[src/rtl/mps_spi_master.sv]
// mps_spi_master: byte-parallel SPI initiator, one command beat then len data beats, SCLK divided from clk1
module mps_spi_master #(
  parameter int CLK_DIV   = 4,
  parameter int SETUP_CYC = 2,
  parameter int IDLE_CYC  = 2,
  parameter int LEN_W     = 4
) (
  input  logic             clk1,
  input  logic             sys_reset,
  input  logic             start_valid,
  output logic             start_ready,
  input  logic [7:0]       cmd,
  input  logic [LEN_W-1:0] len,
  input  logic [7:0]       wdata,
  input  logic             wdata_valid,
  output logic             wdata_ready,
  output logic [7:0]       rdata,
  output logic             rdata_valid,
  output logic             busy,
  output logic             SS,
  output logic             SCLK,
  output logic [7:0]       MOSI,
  input  logic [7:0]       MISO
);
  typedef enum logic [2:0] {IDLE, SETUP, HIGH, LOW, WAIT, HOLD, GAP} state_t;
  state_t state, state_n;
  logic [15:0] cnt, cnt_n;
  logic [LEN_W-1:0] rem, rem_n;
  logic ss_n, sclk_n, rv_n, wr_n, busy_n, sr_n;
  logic [7:0] mosi_n, rdata_n;
  always_ff @(posedge clk1) begin
    if (sys_reset) begin
      state       <= IDLE;
      cnt         <= '0;
      rem         <= '0;
      SS          <= 1'b1;
      SCLK        <= 1'b0;
      MOSI        <= '0;
      rdata       <= '0;
      rdata_valid <= 1'b0;
      wdata_ready <= 1'b0;
      busy        <= 1'b0;
      start_ready <= 1'b1;
    end else begin
      state       <= state_n;
      cnt         <= cnt_n;
      rem         <= rem_n;
      SS          <= ss_n;
      SCLK        <= sclk_n;
      MOSI        <= mosi_n;
      rdata       <= rdata_n;
      rdata_valid <= rv_n;
      wdata_ready <= wr_n;
      busy        <= busy_n;
      start_ready <= sr_n;
    end
  end
  always_comb begin
    state_n = state;
    cnt_n   = cnt + 16'd1;
    rem_n   = rem;
    ss_n    = SS;
    sclk_n  = SCLK;
    mosi_n  = MOSI;
    rdata_n = rdata;
    rv_n    = 1'b0;
    wr_n    = 1'b0;
    busy_n  = busy;
    sr_n    = start_ready;
    case (state)
      IDLE: if (start_valid) begin
        state_n = SETUP;
        cnt_n   = '0;
        rem_n   = len;
        ss_n    = 1'b0;
        mosi_n  = cmd;
        busy_n  = 1'b1;
        sr_n    = 1'b0;
      end
      SETUP: if (cnt == 16'(SETUP_CYC - 1)) begin
        state_n = HIGH;
        cnt_n   = '0;
        sclk_n  = 1'b1;
      end
      HIGH: if (cnt == 16'(CLK_DIV - 1)) begin
        cnt_n   = '0;
        sclk_n  = 1'b0;
        state_n = (rem == '0) ? HOLD : (wdata_valid ? LOW : WAIT);
        if (rem != '0 && wdata_valid) begin
          mosi_n = wdata;
          wr_n   = 1'b1;
          rem_n  = rem - LEN_W'(1);
        end
      end
      WAIT: if (wdata_valid) begin
        state_n = LOW;
        cnt_n   = '0;
        mosi_n  = wdata;
        wr_n    = 1'b1;
        rem_n   = rem - LEN_W'(1);
      end
      LOW: if (cnt == 16'(CLK_DIV - 1)) begin
        state_n = HIGH;
        cnt_n   = '0;
        sclk_n  = 1'b1;
        rdata_n = MISO;
        rv_n    = 1'b1;
      end
      HOLD: if (cnt == 16'(SETUP_CYC - 1)) begin
        state_n = GAP;
        cnt_n   = '0;
        ss_n    = 1'b1;
      end
      GAP: if (cnt == 16'(IDLE_CYC - 1)) begin
        state_n = IDLE;
        cnt_n   = '0;
        busy_n  = 1'b0;
        sr_n    = 1'b1;
      end
      default: state_n = IDLE;
    endcase
  end
endmodule

[config.mk]
export PLATFORM = asap7
export DESIGN_NAME = mps_spi_master
export DESIGN_NICKNAME = d
export VERILOG_FILES = /design/src/rtl/mps_spi_master.sv
export SDC_FILE = /design/constraint.sdc
export NUM_CORES = 1
export LEC_CHECK = 0
export ABC_AREA = 1
export CORE_MARGIN = 2
export CORE_UTILIZATION = 40
export CORNER = TC
export CTS_CLUSTER_SIZE = 16
export DETAILED_ROUTE_END_ITERATION = 8
export DONT_BUFFER_PORTS = 1
export PLACE_DENSITY_LB_ADDON = 0.25
export SETUP_SLACK_MARGIN = 20.0
export SLEW_MARGIN = 20
export SYNTH_ARGS = -nofsm -noshare
export SYNTH_HDL_FRONTEND = slang
export SYNTH_SLANG_ARGS = --single-unit
[constraint.sdc]
# times in ps, capacitances in fF
create_clock -name clk1 -period 542 [get_ports clk1]
set_input_delay 0 -clock clk1 [delete_from_list [all_inputs] [get_ports clk1]]
set_output_delay 0 -clock clk1 [all_outputs]
set_load 1 [all_outputs]
==> results of run 1 <==
-- what timing repair did --
action                                  CTS  global route
resized for setup                         0             0
setup buffers                             0             0
hold buffers                             76             0
hold endpoints to repair                 29             0
endpoints found under the setup margin    0             0
-- per-layer routing --
metal	vias up	part of all wire, %	track usage (%)
M1	1235	-	-
M2	1504	44	10.6
M3	105	46	8.55
M4	25	6.1	1.31
M5	0	3.2	1.17
M6	0	0	0
M7	-	0	0
-- flip-flops by register name (all words and copies together) (netlist names) --
register	count
SS	1
start_ready	1
cnt	16
rdata	8
SCLK	1
rem	4
busy	1
wdata_ready	1
rdata_valid	1
state	3
MOSI	8
-- final timing paths --
check	start	end	slack, ps	cells after the start
worst max register to register	state[1]	MOSI[5]	160	9
worst max-delay path	state[1]	MOSI[5]	160	9
worst min-delay path	start_valid	start_ready	2	5
worst min register to register	MOSI[0]	MOSI[0]	68	2
-- worst reg2reg max path, stage delays in order (launching register included) --
cell and delay, ps:
DFFHQNx1 95, NAND2x2 37, NOR2x2 24, NOR2x1 101, NOR2x1 35, AO21x1 28
BUFx2 21, OAI21x1 11, BUFx2 26, NOR2x2 9
-- layout make-up --
cell class	count	area (sq um)	area share (%)
inverter	59	2.74	5.41
tap	76	2.22	4.37
timing repair buffer	77	5.63	11.1
sequential	45	13.1	25.9
clock inverter	1	0.0729	0.144
multi-input combinational	241	26.3	52.0
clock buffer	6	0.569	1.12
-- where the power goes --
| part | total (uW) | internal [uW] | leakage (uW) | switching [uW] |
|---|---|---|---|---|
| registers | 150 | 132 | 0.00998 | 17.8 |
| clock network | 49.7 | 18.0 | 0.000725 | 31.7 |
| logic | 267 | 110 | 0.0311 | 157 |
-- kinds of logic (layout without fill, tap and decap cells) --
kind of cell	count (synthesis)	in the layout
compound gates	66	66
xor+xnor	13	13
buf+inv	71	143
flops	45	45
simple gates	162	162
-- layout by cell type, fill, tap and decap left out, drive strengths merged --
cell type	synthesis	layout
AOI211	1	1
XOR2	10	10
OAI22	1	1
BUF	12	83
AND2	23	23
OR4	2	2
NOR3	4	4
AOI22	1	1
XNOR2	3	3
NAND2	42	42
INV	59	60
OA21	3	3
DFFHQN	45	45
OR3	3	3
AO21	19	19
NAND3	8	8
AND3	7	7
OAI21	28	28
NOR2	73	73
AOI21	13	13
-- metrics by stage --
stage / cells / util (%) / area [sq um] / hold slack [ps]
CTS: 505 / 47.6 / 50.7 / 0.779
detailed placement: 422 / 41.8 / 44.5 / -2.87
finish: 505 / 47.6 / 50.7 / 2.19
floorplan: 357 / - / 43.7 / 6.73
global placement: 422 / 41.8 / 44.5 / -3.06
global route: 505 / 47.6 / 50.7 / 1.61
==> impl_metrics.tcl, run 1 <==
set metrics [dict create \
    slew_headroom_pct 34.2 \
    fmax_ghz 2.62 \
    fin_ws_ps 160 \
    synth.cell_area_sq_um 43.7 \
    die_y_microns 14.4 \
    fin_nets 461 \
    p_leak_uw 0.0418 \
    ys_dominant_reg_cell "DFFHQNx1" \
    wirelength_microns 757 \
    crit_fanout 24 \
    drive_gt1_share_pct 37.1 \
    synth_comb_area_leader "simple AND/OR/NAND/NOR gates" \
    worst-setup-path-type "reg -> reg" \
    synthTopCellsByCount "INVx1, NOR2x1, DFFHQNx1, NAND2x1, OAI21x1" \
    ant_nets 0 \
    rsz0062_at_grt "no" \
    power_density_nw_per_um2 9210 \
    area_growth_pct 16.1 \
    insertion_delay_ps 56 \
    route.m4.wl_microns 46 \
    wl_per_cell_microns 1.50 \
    clkTransAtPathRegs_ps 42 \
    ys_async_sr_fraction_pct 0 \
    clock_path_buffers 2 \
    drt-m2-wl_microns 336 \
    path_buf_inv 2 \
    period_minus_slack_ps 382 \
    netlist.top_cell.by_area "DFFHQNx1" \
    dp_hpwl_microns 554 \
    globalplace.congestion 0.556 \
    synth-adder-area-share_pct 0 \
    synthXorXnorAreaFrac_pct 4.78 \
    synth_area_leaders "DFFHQNx1, NOR2x1, OAI21x1" \
    vdd_drop_max_v 0.00345 \
    arrival_ps 440 \
    final-setup-viol-count 0 \
    grt_pass1_vias 2775 \
    first_pass_iters 3 \
    dr_wl_m3_microns 349 \
    ys_seq_area_share_pct 30.1 \
    yosysTopAreaCellShare_pct 30.1 \
    synth-simple-area-share_pct 39.0 \
    drt_iter0_drc 75 \
    critPathSlowestCell "NOR2x1" \
    die_w_microns 14.4 \
    design.core.area_sq_um 106 \
    maxSlewViolCount 0 \
    port_buffers 0 \
    min_period_over_period_pct 70.5 \
    routed_via_density 5.68 \
    holdCritPathClass "in -> reg" \
    path_delay_family "simple AND/OR/NAND/NOR gates" \
    drc_errors 0 \
    grt_overflow 0 \
    clockRootBuffer "BUFx2" \
    grt.total_usage_pct 4.44 \
    synth-warning-count 1 \
    cts-htree-levels 2 \
    worstPathRequired_ps 600 \
    diodes 0 \
    fin_skew_ps 6.20 \
    vias 2869 \
    pre_cts_slack_ps 193 \
    cts_tree "done" \
    synth_cell_types 30 \
    hold_viol_final 0 \
    cts_sinks 45 \
    grt_max_degree 25 \
    worst_slew_pin_slew_ps 210 \
    power_uw 467 \
    synth_cells 357 \
    avgSynthCellArea_sq_um 0.122 \
    initial_core_util_pct 41.0 \
    grt_pass1_wl_microns 1270 \
    cp-end-kind "flip-flop" \
    cap_violations 0 \
    status "completed" \
    die_area_sq_um 209 \
    critPathLaunchType "flip-flop" \
    fin_tns_setup_ps 0 \
    cp_cell_sequence "NAND2x2 -> NOR2x2 -> NOR2x1 -> NOR2x1 -> AO21x1 -> BUFx2 -> OAI21x1 -> BUFx2 -> NOR2x2" \
    cts_made_buffers 5 \
    io_pins 54 \
    ys_ff_latch 45 \
    synth_compound_area_share_pct 16.5 \
    critPathMaxStageDelay_ps 101 \
    rows 38 \
    fillers 559 \
    syn_nets 389 \
]
Power figures use the tool's default switching activity.
==> inputs of run 2 (changes only) <==
- clock period: 542 -> 340 ps (I/O delays scaled with it)
==> impl_metrics.tcl, run 2 (synthesized netlist as in run 1, its figures left out) <==
set metrics [dict create \
    power_density_nw_per_um2 15900 \
    final_common_cell "BUFx2" \
    worst-setup-path-type "reg -> reg" \
    cp-end-kind "flip-flop" \
    pre_cts_slack_ps 13.1 \
    cts-htree-levels 2 \
    clockRootBuffer "BUFx2" \
    rows 38 \
    drt-m2-wl_microns 343 \
    layout_common_cells "BUFx2, NOR2x1, INVx1, DFFHQNx1, NAND2x1" \
    critPathLaunchType "flip-flop" \
    wirelength_microns 798 \
    p_leak_uw 0.0465 \
    arrival_ps 355 \
    grt_pass1_vias 2970 \
    area_growth_pct 24.0 \
    first_pass_iters 3 \
    grt.total_usage_pct 4.74 \
    fmax_ghz 3.23 \
    period_minus_slack_ps 309 \
    port_buffers 0 \
    wl_per_cell_microns 1.50 \
    status "completed" \
    route.m4.wl_microns 52 \
    fin_skew_ps 7.12 \
    timing.hold.ws_ps 6.10 \
    dr_wl_m3_microns 372 \
    rsz0062_at_grt "yes" \
    drt_iter0_drc 21 \
    grt_overflow 0 \
    clock_path_buffers 2 \
    clkTransAtPathRegs_ps 45 \
    drc_errors 0 \
    vias 2989 \
    top_regs "cnt (16), MOSI (8), rdata (8)" \
    fin_area_sq_um 54.1 \
    initial_core_util_pct 41.0 \
    cts_tree "done" \
    maxSlewViolCount 0 \
    globalplace.congestion 0.558 \
    dp_hpwl_microns 559 \
    final_util_pct 50.9 \
    cts_sinks 45 \
    vdd_drop_max_v 0.00889 \
    crit_fanout 10 \
    routed_via_density 5.61 \
    regMostFlops "cnt" \
    io_pins 54 \
    fin_nets 488 \
    cts_made_buffers 5 \
    drive_gt1_share_pct 41.8 \
    ant_nets 0 \
    final-setup-viol-count 0 \
    slew_headroom_pct 52.5 \
    fin_tns_setup_ps 0 \
    cap_violations 0 \
    hold_viol_final 0 \
    largest_register_ffs 16 \
    design.core.area_sq_um 106 \
    worstPathRequired_ps 385 \
    worst_slew_pin_slew_ps 152 \
    die_y_microns 14.4 \
    insertion_delay_ps 60 \
    grt_max_degree 25 \
    holdCritPathClass "in -> reg" \
    min_period_over_period_pct 91.0 \
    fin_ws_ps 30.7 \
    placed_area_sq_um 45.3 \
    die_w_microns 14.4 \
    diodes 0 \
    die_area_sq_um 209 \
    grt_pass1_wl_microns 1330 \
]
[run 2: worst paths after layout]
kind / startpoint / endpoint / slack, ps / depth (start not counted)
worst min register to register: rdata[7] / rdata[7] / 67 / 2
worst min-delay path: MISO[5] / rdata[5] / 6 / 6
worst max-delay path: cnt[1] / MOSI[6] / 31 / 9
worst max register to register: cnt[1] / MOSI[6] / 31 / 9
[run 2: stage by stage]
step | std cells | power (uW)
5_1_grt | 533 | 893
6_report | 533 | 860
4_1_cts | 529 | 856
3_3_place_gp | 431 | 641
2_1_floorplan | 357 | 630
3_5_place_dp | 431 | 644
[run 2: layout make-up]
type	instances	area, sq um
clock buffer	8	1.68
fill	495	52.3
inverter	59	2.76
multi-input combinational	242	26.5
sequential	45	13.2
tap	76	2.22
timing repair buffer	103	7.79
[run 2: worst max-delay path: stages (launching register included)]
cell      delay [ps]
DFFHQNx1          71
INVx1             25
NAND2x1           24
NOR2x1            15
NAND2x1           25
OAI21x1           19
AND2x2            40
NAND2x2           40
OAI21x1           22
NOR2x2            13
[run 2: power breakdown]
group | internal, uW | total, uW | switching [uW]
clock network | 102 | 159 | 56.5
registers | 211 | 234 | 23.0
logic | 198 | 467 | 268
[run 2: layer usage]
metal,up-vias,global-route usage (%),share of wire (%)
M7,-,0,0
M6,0,0,0
M5,0,1.41,3.8
M4,29,1.44,6.5
M3,122,9.32,47
M2,1547,10.9,43
M1,1291,-,-
[run 2: what timing repair did]
| item | 4_1_cts | 5_1_grt |
|---|---|---|
| gates cloned | 1 | 0 |
| hold buffers | 89 | 1 |
| resized for setup | 3 | 4 |
| endpoints found under the setup margin | 9 | 12 |
| pin swaps | 1 | 2 |
| setup buffers | 0 | 3 |
| hold endpoints to repair | 29 | 1 |
==> inputs of run 3 (changes only) <==
- PLACE_DENSITY: not set -> 0.66
- PLACE_DENSITY_LB_ADDON: 0.25 -> not set
==> impl_metrics.tcl, run 3 (synthesized netlist as in run 1, its figures left out) <==
set metrics [dict create \
    cp-end-kind "flip-flop" \
    die_w_microns 14.4 \
    final_cells 541 \
    path_delay_family "buffers and inverters" \
    cp_cell_sequence "BUFx3 -> NOR2x1 -> NAND2x1 -> OA21x2 -> AO21x1 -> NAND2x1 -> OAI21x1 -> BUFx10 -> BUFx3 -> NOR2x2" \
    design.core.area_sq_um 106 \
    hold_viol_final 0 \
    drt_iter0_drc 58 \
    worst-setup-path-type "reg -> reg" \
    post-place-cells 430 \
    top_regs "cnt (16), MOSI (8), rdata (8)" \
    regMostFlops "cnt" \
    period_minus_slack_ps 313 \
    arrival_ps 362 \
    cts-htree-levels 2 \
    worstPathRequired_ps 389 \
    largest_register_ffs 16 \
    fin_ws_ps 27.4 \
    regArea_sq_um 13.2 \
    port_buffers 0 \
    final_common_cell "BUFx2" \
    diodes 0 \
    critPathSlowestCell "DFFHQNx2" \
    route.m4.wl_microns 56 \
    cts_tree "done" \
    fin_nets 496 \
    drt-m2-wl_microns 339 \
    wl_per_cell_microns 1.52 \
    drive_gt1_share_pct 43.2 \
    ant_nets 0 \
    p_leak_uw 0.0476 \
    holdCritPathClass "in -> reg" \
    vias 3043 \
    grt_max_degree 25 \
    min_period_over_period_pct 91.9 \
    power_density_nw_per_um2 15100 \
    crit_fanout 16 \
    rows 38 \
    cts_sinks 45 \
    grt_pass1_vias 2902 \
    r2r_setup_slack_ps 27 \
    io_pins 54 \
    grt_overflow 0 \
    die_area_sq_um 209 \
    die_y_microns 14.4 \
    layout_common_cells "BUFx2, INVx1, NOR2x1, DFFHQNx1, NAND2x1" \
    drc_errors 0 \
    wirelength_microns 824 \
    slew_headroom_pct 52.8 \
    status "completed" \
    clkTransAtPathRegs_ps 41 \
    dr_wl_m3_microns 388 \
    globalplace.congestion 0.543 \
    path_buf_inv 3 \
    critPathMaxStageDelay_ps 87 \
    cap_violations 0 \
    grt.total_usage_pct 4.62 \
    dp_hpwl_microns 567 \
    pre_cts_slack_ps 29.9 \
    rsz0062_at_grt "yes" \
    final-setup-viol-count 0 \
    multiInputGateArea_sq_um 26.5 \
    clock_path_buffers 2 \
    fmax_ghz 3.20 \
    first_pass_iters 2 \
    fin_skew_ps 6.99 \
    vdd_drop_max_v 0.00707 \
    critPathLaunchType "flip-flop" \
    fillers 518 \
    worst_slew_pin_slew_ps 151 \
    clockRootBuffer "BUFx2" \
    initial_core_util_pct 41.0 \
    grt_pass1_wl_microns 1320 \
    cts_made_buffers 5 \
    routed_via_density 5.62 \
    maxSlewViolCount 0 \
    area_growth_pct 24.5 \
    insertion_delay_ps 57 \
    fin_tns_setup_ps 0 \
]
run 3: final timing paths:
kind,startpoint,to,cells after the start
worst max register to register,state[1],cnt[5],10
worst min register to register,SCLK,SCLK,2
worst max-delay path,state[1],cnt[5],10
worst min-delay path,start_valid,start_ready,5
run 3: stage by stage:
stage                     hold slack [ps]  util [%]  instance area (sq um)  total power [uW]
final                                5.00      51.1                   54.4               823
after global routing                 3.47      51.1                   54.4               856
after CTS                           0.360      49.2                   52.3               787
after detailed placement            -3.14      42.5                   45.3               645
after global placement              -3.20      42.5                   45.3               642
after floorplan                      6.73         -                   43.7               630
run 3: layout make-up:
type	instances	area share, %
Multi-Input combinational cell	242	48.8
Sequential cell	45	24.3
Timing Repair Buffer	111	16.1
Inverter	59	5.04
Tap cell	76	4.08
Clock buffer	8	1.74
run 3: repair_timing:
action / 4_1_cts / 5_1_grt
hold buffers: 84 / 1
setup buffers: 0 / 17
endpoints found under the hold margin: 29 / 1
endpoints found under the setup margin: 0 / 19
gates resized for setup: 0 / 9
run 3: power breakdown:
part	leakage [uW]	internal [uW]	switching (uW)	total [uW]
sequential	0.0102	211	23.8	235
combinational	0.0361	215	272	487
clock	0.00119	49.8	50.5	100
total	0.0476	476	347	823
run 3: layer usage:
metal  global-route usage [%]  up-vias  share of wire (%)
M2                       10.8     1580                 41
M7                          0        -                  0
M3                       8.83      119                 47
M1                          -     1307                  -
M4                       1.33       31                6.8
M5                       1.59        4                4.7
M6                          0        2                  0
run 3: worst reg2reg max path: stages, from the launching register on:
cell and delay (ps):
DFFHQNx2 87, BUFx3 32, NOR2x1 20, NAND2x1 18
OA21x2 21, AO21x1 23, NAND2x1 12, OAI21x1 13
BUFx10 36, BUFx3 34, NOR2x2 9
